[src/rtl/fetch_unit.sv]
// Instruction fetch stage for the tiny5 core: issues word-aligned fetches
// and queues in-order responses for decode, flushing on redirects.
module fetch_unit #(
    parameter logic [31:0] RESET_PC    = 32'h0000_0000,
    parameter int          QUEUE_DEPTH = 2
) (
    input  logic        clk_i,
    input  logic        reset_i,
    output logic        mem_req_valid_o,
    output logic [31:0] mem_req_addr_o,
    input  logic        mem_req_ready_i,
    input  logic        mem_rsp_valid_i,
    input  logic [31:0] mem_rsp_data_i,
    input  logic        redirect_valid_i,
    input  logic [31:0] redirect_pc_i,
    output logic        instr_valid_o,
    output logic [31:0] instr_o,
    output logic [31:0] instr_pc_o,
    input  logic        instr_ready_i
);
    localparam int CW = $clog2(QUEUE_DEPTH + 1);
    localparam int PW = (QUEUE_DEPTH > 1) ? $clog2(QUEUE_DEPTH) : 1;
    localparam logic [CW+1:0] DEPTH_W = (CW + 2)'(QUEUE_DEPTH);
    localparam logic [PW-1:0] LAST = PW'(QUEUE_DEPTH - 1);

    logic [31:0]   fetch_pc;
    logic [31:0]   rsp_pc;
    logic [31:0]   q_instr [QUEUE_DEPTH];
    logic [31:0]   q_pc    [QUEUE_DEPTH];
    logic [PW-1:0] head;
    logic [PW-1:0] tail;
    logic [CW-1:0] count;
    logic [CW-1:0] outstanding;
    logic [CW-1:0] discard;
    logic [CW+1:0] credit;
    logic [CW-1:0] inflight_next;
    logic [31:0]   target;
    logic          req_acc;
    logic          push;
    logic          pop;

    // Every in-flight request, kept or doomed, holds a queue slot.
    assign credit = {2'b00, outstanding} + {2'b00, discard}
                  + {2'b00, count};

    assign mem_req_valid_o = !reset_i && (credit < DEPTH_W);
    assign mem_req_addr_o  = fetch_pc;
    assign instr_valid_o   = !reset_i && (count != '0);
    assign instr_o         = q_instr[head];
    assign instr_pc_o      = q_pc[head];

    assign req_acc = mem_req_valid_o && mem_req_ready_i;
    assign pop     = instr_valid_o && instr_ready_i;
    assign push    = mem_rsp_valid_i && !redirect_valid_i
                   && (discard == '0);
    assign target  = {redirect_pc_i[31:2], 2'b00};

    assign inflight_next = outstanding + discard + CW'(req_acc)
                         - CW'(mem_rsp_valid_i);

    always_ff @(posedge clk_i) begin
        if (reset_i) begin
            fetch_pc    <= RESET_PC;
            rsp_pc      <= RESET_PC;
            head        <= '0;
            tail        <= '0;
            count       <= '0;
            outstanding <= '0;
            discard     <= '0;
            for (int i = 0; i < QUEUE_DEPTH; i++) begin
                q_instr[i] <= '0;
                q_pc[i]    <= '0;
            end
        end else if (redirect_valid_i) begin
            // Everything still in flight becomes stale.
            fetch_pc    <= target;
            rsp_pc      <= target;
            head        <= '0;
            tail        <= '0;
            count       <= '0;
            outstanding <= '0;
            discard     <= inflight_next;
        end else begin
            if (req_acc) begin
                fetch_pc <= fetch_pc + 32'd4;
            end
            if (mem_rsp_valid_i && (discard != '0)) begin
                discard <= discard - CW'(1);
            end
            outstanding <= outstanding + CW'(req_acc) - CW'(push);
            if (push) begin
                q_instr[tail] <= mem_rsp_data_i;
                q_pc[tail]    <= rsp_pc;
                tail          <= (tail == LAST) ? '0 : tail + PW'(1);
                rsp_pc        <= rsp_pc + 32'd4;
            end
            if (pop) begin
                head <= (head == LAST) ? '0 : head + PW'(1);
            end
            count <= count + CW'(push) - CW'(pop);
        end
    end
endmodule

[config.mk]
export PLATFORM = asap7
export DESIGN_NAME = fetch_unit
export DESIGN_NICKNAME = d
export VERILOG_FILES = /design/src/rtl/fetch_unit.sv
export SDC_FILE = /design/constraint.sdc
export NUM_CORES = 1
export LEC_CHECK = 0
export BUFFER_PORTS_ARGS = -buffer_cell BUFx3_ASAP7_75t_R
export CAP_MARGIN = 20
export CORE_ASPECT_RATIO = 0.9
export CORE_UTILIZATION = 62
export CORNER = TC
export CTS_CLUSTER_DIAMETER = 40
export DETAILED_ROUTE_END_ITERATION = 8
export GPL_ROUTABILITY_DRIVEN = 0
export HOLD_SLACK_MARGIN = 3.0
export PLACE_DENSITY = 0.94
export SLEW_MARGIN = 20
export SYNTH_ARGS = -nofsm -noshare
export SYNTH_HDL_FRONTEND = slang
export SYNTH_SLANG_ARGS = --single-unit
export TNS_END_PERCENT = 50
[constraint.sdc]
# times in ps, capacitances in fF
create_clock -name clk_i -period 698 [get_ports clk_i]
set_clock_uncertainty 5 [all_clocks]
set_input_delay 139.6 -clock clk_i [delete_from_list [all_inputs] [get_ports clk_i]]
set_output_delay 139.6 -clock clk_i [all_outputs]
set_load 2 [all_outputs]
# [Word-level counts from Yosys, hierarchy flattened]
# Memory sizes are Yosys's and may differ from the RTL's. A register that Yosys moved wholly into a read port is not among the register bits.
# Index checks and enable logic that the tools add are counted.
[totals] ff_bits=72 ram_bits=128 input_bits=70 output_inout_bits=98 word_cells=68 memories=2
[mem_list] name="q_instr" words=2 word_bits=32 rd=1 rd_ports_with_merged_regs=1 wr=2 line="28" rtl="logic [31:0] q_instr [QUEUE_DEPTH];"
[mem_list] name="q_pc" words=2 word_bits=32 rd=1 rd_ports_with_merged_regs=1 wr=2 line="29" rtl="logic [31:0] q_pc [QUEUE_DEPTH];"
[op_classes] add_sub_neg=14 magnitude_cmp=1 muxes=24 n_reduce_logical=18
[op_table] operator="32-bit two-way mux" n=6
[op_table] operator="32-bit by 3-bit adder with 32-bit output, second input constant" n=2
[op_table] operator="32-bit OR reduction" n=2
[op_table] operator="1-bit two-way mux" n=16
[op_table] operator="2-bit nonzero test" n=5
[op_table] operator="1-bit logical AND" n=7
[op_table] operator="2-bit by 1-bit adder with 2-bit output" n=3
[op_table] operator="2-bit by 1-bit subtractor with 2-bit output" n=3
[op_table] operator="3-bit by 2-bit adder with 4-bit output" n=1
[op_table] operator="4-bit by 2-bit < comparator with 1-bit output, second input constant" n=1
[op_table] operator="2-bit two-way mux" n=2
[op_table] operator="2-bit by 2-bit adder with 3-bit output" n=1
[op_table] operator="1-bit adder, second input constant" n=2
[op_table] operator="2-bit adder" n=1
[op_table] operator="1-bit zero test" n=2
[op_table] operator="2-bit zero test" n=1
[op_table] operator="2-bit OR reduction" n=1
[op_table] operator="2-bit by 1-bit subtractor with 2-bit output, second input constant" n=1

# [Depth between registers and ports, before layout]
# Gate-level depths: netlist of run 1.
[depth] depth_word=9 mapped_depth=11

# [Least setup slack after synthesis of run 1]
# OpenSTA, ideal clock, no wires.
[synth_timing] kind="input to register" from="in reset_i" to="reg discard[1]" setup_ps=17.2 arrival_ps=379.6 t_required_ps=675.8 slack_ps=296.2 stages=9 cell_sequence="OR5x1 -> INVx1 -> AND2x4 -> INVx2 -> FAx1 -> XOR2x2 -> XNOR2x2 -> AO22x1 -> AND2x2"
[synth_via] elab_chain_cells=6
[synth_rtl] element="start: declaration" line="8" rtl="input logic reset_i,"
[synth_rtl] element="1-bit zero test" line="46" rtl="assign mem_req_valid_o = !reset_i && (credit < DEPTH_W);"
[synth_rtl] element="1-bit logical AND" line="46"
[synth_rtl] element="1-bit logical AND" line="52" rtl="assign req_acc = mem_req_valid_o && mem_req_ready_i;"
[synth_rtl] element="2-bit by 1-bit adder with 2-bit output" line="58" rtl="assign inflight_next = outstanding + discard + CW'(req_acc)"
[synth_rtl] element="2-bit by 1-bit subtractor with 2-bit output" line="59" rtl="- CW'(mem_rsp_valid_i);"
[synth_rtl] element="2-bit two-way mux" line="74" rtl="end else if (redirect_valid_i) begin"
[synth_rtl] element="end signal: assignment" line="82" rtl="discard <= inflight_next;"
[synth_rtl] element="end signal: assignment" line="88" rtl="discard <= discard - CW'(1);"
[synth_rtl] element="end: declaration" line="34" rtl="logic [CW-1:0] discard;"
# Several ways; a longest one is shown, not always the timed one.
# A chain may end at the register's enable or synchronous reset.

==> impl_metrics.ini, run 1 <==
[run_status]
outcome = complete, no violations

[finish]
diodes = 0
fin_nets = 1293
drive_above_1_share = 0.335
fin_area_sq_um = 161
postLayoutCoreUtil = 0.703
fin_cells = 1341
syn_to_final_growth_pct = 12.0

[cts]
clk_latency_ps = 87
h-tree-depth = 4
postCtsSetupBuffers = 0
cts_buffer_depth = 2
tritoncts = built
clock_tree.root_cell = BUFx4
cts-resized-gates = 0
ctsHoldBuffers = 0
cts.sinks = 193
numCtsBuffers = 17
path_clk_slew_ps = 19

[synth]
synth_area_leaders = DFFHQNx1 (39%), OA21x2 (8.3%), NAND2x1 (5.3%)
ys.warnings.count = 1
yosys.cell_types.count = 37
synthFlopType = DFFHQNx1
synth_fa_ha_area_frac = 0.00142
yosysMostFrequentCell = DFFHQNx1
synth_simple_gate_area_frac = 0.199
synth_compound_gate_area_share = 0.271
ys_seq_area_frac = 0.390
synth_comb_area_leader = compound AO/OA/AOI/OAI gates
synth_top_area_share = 0.390
async_flop_share = 0
yosysTopAreaCell = DFFHQNx1
synth_area_sq_um = 144
synth_area_per_cell_sq_um = 0.127
ys_seq_elements = 193
synth_xor_area_frac = 0.0378
syn_inst = 1132
yosys-top-cells-count = DFFHQNx1 (193), INVx1 (152), OA21x2 (117)

[power]
pwr-share-clk = 0.366
swShare = 0.291
p_comb_frac = 0.149
peakVddDrop_uv = 2430
p_leak_nw = 153
power_density_nw_per_um2 = 4660
p_total_uw = 752
p_seq_frac = 0.485
p_sw_uw = 219
p_int_uw = 533

[sta]
rsz0062_at_grt = false
fin_hold_ws_ps = 49.6
hold_violations = 0
max_freq_mhz = 1770
tns_ps = 0
fin_crit_ps = 564
maxSlewViolCount = 0
timing.final.crit_share = 0.807
tightest_slew_ps = 312
setup_violations = 0
maxSlewHeadroom = 0.0255
final.setup.worst_slack_ps = 134

[drt]
wl_per_cell_microns = 2.21
vias = 10514
detail-route-antenna-nets = 0
drt-total-wl_microns = 2960
drc = 0
drtIter0Drc = 365
first_pass_iters = 4
via_per_inst = 7.84

[floorplanning]
initial_core_util = 0.628
die_h_microns = 16.5
die_area_sq_um = 298
coreArea_sq_um = 230
num_rows = 53
die_w_microns = 18.1
io_pins = 168

[critical_path]
critPathBufInv = 2
worstSetupStartpointType = register
critPathKind = register to output port
path_cells = BUFx6f -> NAND2x1 -> OA21x2 -> BUFx3
cp_top_family = flip-flops
critPathMaxStageDelay_ps = 97
cp-end-kind = output port
required_ps = 553
crit_slowest_cell = DFFHQNx3
crit_arrival_ps = 419
cp_max_fo = 111

[place]
io_buffers = 161
placed_cells = 1309
place_ws_ps = 166
dp_hpwl_microns = 2030
placed_cell_area_sq_um = 155

[grt]
grt_pass1_wl_microns = 4690
grt_pass1_vias = 9623
grt_overflow = 0
grt_start_max_net_pins = 112
grt.total_usage = 0.121

[hold_path]
hold_path.class = register to register

[run]
cap_viol_max_count = 0
cells in the final DEF, fill, tap and decap left out, drive strengths merged, types with 10 or more instances in the layout:
cell / count
DFFHQN: 193
BUF: 188
INV: 162
OA21: 117
NAND2: 88
OR3: 81
AO21: 55
OAI21: 42
AO22: 38
OAI22: 32
XNOR2: 28
NOR2: 23
OR4: 21
AND2: 20
OR5: 16
AND3: 16
OA211: 16
AOI21: 14
OR2: 13
AND4: 10
registers in the layout, indices dropped and copies added, names as in the netlist, named ones only:
name	count
q_instr	64
count	2
q_pc	60
outstanding	2
head	1
mem_req_addr_o	30
rsp_pc	30
discard	2
tail	1
routing by layer:
metal  share of wire  GRT usage  routed length [microns]
M2              0.34      0.282                     1010
M3              0.49      0.243                     1440
M4              0.14     0.0364                      412
M5             0.031     0.0282                       92
M6                 0          0                        0
M7                 0          0                        0
kinds of logic after synthesis:
group                      count (synthesis)
and+or+nand+nor                          306
xor gates and xnor gates                  34
buffers and inverters                    255
DFF                                      193
other                                      1
AOI/OAI and AO/OA                        342
adders and majority gates                  1
worst paths after layout:
check | startpoint | end | slack (ps) | depth (start not counted)
max | register | instr_o[30] | 134 | 4
min | q_pc[0][29]$_SDFFCE_PN0P_ | q_pc[0][29]$_SDFFCE_PN0P_ | 50 | 1
max reg2reg | outstanding[0]$_SDFF_PP0_ | discard[1]$_SDFFE_PP0P_ | 216 | 10
min reg2reg | q_pc[0][29]$_SDFFCE_PN0P_ | q_pc[0][29]$_SDFFCE_PN0P_ | 50 | 1
final cells by class:
type                       count  area, sq um
multi-input combinational    683         73.5
clock buffer                  18         3.81
clock inverter                14         2.84
timing repair buffer         170         14.9
fill                        1104         68.1
tie                            4        0.175
inverter                     153         6.72
tap                          106         3.09
sequential                   193         56.3
power by group through the flow:
stage / sequential [mW] / clock, mW / combinational [mW]
final: 0.365 / 0.276 / 0.112
after global routing: 0.365 / 0.284 / 0.117
after CTS: 0.365 / 0.276 / 0.112
after detailed placement: 0.377 / 0 / 0.111
after global placement: 0.377 / 0 / 0.110
after floorplan: 0.370 / 0 / 0.0892
(Power assumes the default switching activity.)
==> run 2: changes to the inputs <==
- CORE_UTILIZATION: 62 -> 58
- PLACE_DENSITY: 0.94 -> 0.89
- clock period: 698 -> 520 ps (I/O delays scaled with it)
==> impl_metrics.ini, run 2 (synthesis results as in run 1) <==
[sta]
maxSlewHeadroom = 0.333
rsz0062_at_grt = false
timing.final.crit_share = 0.966
hold_violations = 0
maxSlewViolCount = 0
max_freq_mhz = 1990
tns_ps = 0
tightest_slew_ps = 213
final.setup.worst_slack_ps = 17.9
setup_violations = 0
fin_crit_ps = 502

[finish]
diodes = 0
regMostFlops = q_instr
layout_common_cells = DFFHQNx1 (192), BUFx3 (170), INVx1 (151)
reg_top3 = q_instr (64), q_pc (60)
largest_reg_flops = 64
drive_above_1_share = 0.338
postLayoutCoreUtil = 0.665
fin_cells = 1350
syn_to_final_growth_pct = 13.6
fin_nets = 1298
final_common_cell = DFFHQNx1

[cts]
cts.sinks = 193
postCtsSetupBuffers = 0
path_clk_slew_ps = 20
cts-resized-gates = 0
clock_tree.root_cell = BUFx4
numCtsBuffers = 17
ctsHoldBuffers = 0
tritoncts = built
cts_buffer_depth = 2
clk_latency_ps = 88
h-tree-depth = 4

[grt]
grt_start_max_net_pins = 119
grt_pass1_vias = 9441
grt.total_usage = 0.112
grt_pass1_wl_microns = 4600
grt_overflow = 0

[floorplanning]
num_rows = 55
die_w_microns = 18.6
io_pins = 168
die_area_sq_um = 316
die_h_microns = 17.0
initial_core_util = 0.585
coreArea_sq_um = 246

[place]
place_ws_ps = 59.8
placed_cells = 1317
io_buffers = 161
dp_hpwl_microns = 2030

[run]
cap_viol_max_count = 0

[critical_path]
required_ps = 411
path_cells = BUFx10 -> BUFx24 -> NAND2x1 -> OA21x2 -> BUFx3
critPathBufInv = 3
cp_top_family = buffers and inverters
cp_max_fo = 80
worstSetupStartpointType = register
critPathMaxStageDelay_ps = 85
critPathKind = register to output port
cp-end-kind = output port
crit_slowest_cell = DFFHQNx3
worstReg2RegStart = discard[0]$_SDFFE_PP0P_
crit_arrival_ps = 393

[drt]
detail-route-antenna-nets = 0
drc = 0
vias = 10519
via_per_inst = 7.79
wl_per_cell_microns = 2.19
drt-total-wl_microns = 2960
first_pass_iters = 6
drtIter0Drc = 253

[power]
p_leak_nw = 156
peakVddDrop_uv = 2910
p_total_mw = 1.02
power_density_nw_per_um2 = 6230

[hold_path]
hp-start = mem_rsp_data_i[17]
hold_path.class = primary input to register

[run_status]
outcome = complete, no violations
[run 2: worst paths after layout]
path / to / slack [ps] / depth (start not counted)
max reg2reg: discard[1]$_SDFFE_PP0P_ / 94 / 10
min: q_instr[0][17]$_SDFFCE_PN0P_ / 30 / 2
min reg2reg: q_pc[0][31]$_SDFFCE_PN0P_ / 50 / 1
max: instr_pc_o[3] / 18 / 5
[run 2: stage by stage]
step	area, sq um	hold slack [ps]
3_3_place_gp	155	49.5
4_1_cts	163	27.9
6_report	164	29.6
5_1_grt	164	23.3
3_5_place_dp	155	49.9
2_1_floorplan	144	47.7
[run 2: where the power goes]
part           internal, mW  total (mW)  switching, mW
clock network         0.179       0.380          0.201
registers             0.464       0.489         0.0250
logic                0.0764       0.151         0.0749
[run 2: layer usage]
| metal | vias to the layer above | wire [microns] | part of all wire | GRT usage |
|---|---|---|---|---|
| M1 | 4050 | - | - | - |
| M2 | 5554 | 1050 | 0.36 | 0.272 |
| M3 | 826 | 1360 | 0.46 | 0.215 |
| M4 | 89 | 471 | 0.16 | 0.0397 |
| M5 | 0 | 72 | 0.024 | 0.0232 |
| M6 | 0 | 0 | 0 | 0 |
| M7 | - | 0 | 0 | 0 |
[run 2: area by class of cell]
class                   instances  area [sq um]
clock buffers                  18          3.81
clock inverters                14          4.02
fillers                      1138          82.5
inverters                     153          6.72
multi-input cells             683          73.5
flip-flops and latches        193          56.3
well taps                     110          3.21
tie cells                       4         0.175
repair buffers                175          16.0
==> run 3: changes to the inputs <==
- CELL_PAD_IN_SITES_DETAIL_PLACEMENT: unset -> 1
- CELL_PAD_IN_SITES_GLOBAL_PLACEMENT: unset -> 1
- CORE_UTILIZATION: 58 -> 46
- PLACE_DENSITY: 0.89 -> 0.9
==> impl_metrics.ini, run 3 (synthesis results as in run 1) <==
[hold_path]
hp-start = mem_rsp_data_i[18]
hold_path.class = primary input to register
whs_endpoint = q_instr[0][18]$_SDFFCE_PN0P_
whs_path_depth = 2

[finish]
diodes = 0
largest_reg_flops = 64
fin_area_sq_um = 163
syn_to_final_growth_pct = 13.2
drive_above_1_share = 0.338
fin_cells = 1362
seqCellArea_sq_um = 56.3
final_common_cell = DFFHQNx1
layout_common_cells = DFFHQNx1 (192), BUFx3 (169), INVx1 (151)
reg_top3 = q_instr (64), q_pc (60)
multi_input_area_sq_um = 73.5
fillers = 2093
regMostFlops = q_instr
fin_nets = 1298

[cts]
numCtsBuffers = 17
path_clk_slew_ps = 23
ctsHoldBuffers = 0
cts-resized-gates = 0
clock_tree.root_cell = BUFx4
postCtsSetupBuffers = 0
cts.sinks = 193
cts_buffer_depth = 2
clk_latency_ps = 90
tritoncts = built
h-tree-depth = 4

[drt]
vias = 10610
drt-total-wl_microns = 3280
first_pass_iters = 4
drc = 0
via_per_inst = 7.79
wl_per_cell_microns = 2.41
drtIter0Drc = 251
detail-route-antenna-nets = 0

[floorplanning]
num_rows = 61
die_area_sq_um = 388
coreArea_sq_um = 307
die_h_microns = 18.8
initial_core_util = 0.470
io_pins = 168
die_w_microns = 20.7

[grt]
grt_start_max_net_pins = 76
grt_overflow = 0
grt.total_usage = 0.102
grt_pass1_wl_microns = 5120
grt_pass1_vias = 10031

[sta]
setup_violations = 0
fin_hold_ws_ps = 27.7
tightest_slew_ps = 222
tns_ps = 0
timing.final.crit_share = 0.911
hold_violations = 0
rsz0062_at_grt = false
maxSlewViolCount = 0
max_freq_mhz = 2110
maxSlewHeadroom = 0.307
fin_crit_ps = 474

[place]
dp_hpwl_microns = 2290
placed_cell_area_sq_um = 156
io_buffers = 161
placed_cells = 1330

[critical_path]
rr_endpoint = discard[1]$_SDFFE_PP0P_
required_ps = 411
critPathMaxStageDelay_ps = 83
worstSetupStartpointType = register
reg2reg_depth = 10
cp_max_fo = 13
crit_arrival_ps = 365
critPathKind = register to output port
worstReg2RegStart = count[0]$_SDFF_PP0_
cp-end-kind = output port
path_cells = NOR2x1 -> OR5x1 -> INVx1 -> BUFx3 -> BUFx3
reg2reg_setup_slack_ps = 89
cp_common_cell = BUFx3
crit_slowest_cell = OR5x1

[power]
p_leak_nw = 154
power_density_nw_per_um2 = 6170
peakVddDrop_uv = 2880

[run_status]
outcome = complete, no violations

[run]
cap_viol_max_count = 0
-- run 3: changes by cell type in the layout (fill, tap and decap cells not counted), sizes merged --
cell,previous run,this run
BUF,193,192
CKINVDC,10,9
INV,157,159
-- run 3: worst max-delay path by stage --
| stage | to | from | cells past startpoint | slack [ps] |
|---|---|---|---|---|
| global placement | discard[1]$_SDFFE_PP0P_ | reset_i | 10 | 76 |
| finish | mem_req_valid_o | count[0]$_SDFF_PP0_ | 5 | 46 |
| CTS | mem_req_valid_o | count[0]$_SDFF_PP0_ | 5 | 46 |
| detailed placement | discard[1]$_SDFFE_PP0P_ | reset_i | 10 | 73 |
| global route | mem_req_valid_o | count[0]$_SDFF_PP0_ | 5 | 34 |
| floorplan | discard[1]$_SDFFE_PP0P_ | reset_i | 9 | 154 |
-- run 3: final cells by class --
type | instances | share of cell area
inverters | 153 | 0.0412
repair buffers | 175 | 0.0960
multi-input cells | 683 | 0.451
clock inverters | 15 | 0.0235
clock buffers | 17 | 0.0206
flip-flops and latches | 193 | 0.345
well taps | 122 | 0.0218
tie cells | 4 | 0.00107
-- run 3: per-layer routing --
layer  track usage  wire, microns  vias to the layer above  part of all wire
M6               0              0                        0                 0
M3           0.204           1570                      581              0.48
M5          0.0253            104                        0             0.032
M7               0              0                        -                 0
M2           0.241           1310                     5880              0.40
M1               -              -                     4050                 -
M4          0.0262            304                       99             0.093
-- run 3: per-stage QoR --
stage                     utilization  setup slack [ps]  total power [mW]
after detailed placement        0.508              73.4             0.658
after global placement          0.508              75.7             0.656
final                           0.532              46.1              1.01
after global routing            0.532              33.7              1.03
after floorplan                     -               154             0.616
after CTS                       0.532              46.0              1.01
-- run 3: critical path: cells and delay by family (launching register included) --
kind	cells	cell delay, ps
AND/OR/NAND/NOR	2	101
buffers and inverters	3	93
flip-flops	1	79
-- run 3: where the power goes --
part	switching (mW)	total, mW	internal [mW]
Combinational	0.0758	0.152	0.0761
Clock	0.204	0.365	0.161
Sequential	0.0254	0.489	0.464
Total	0.305	1.01	0.701
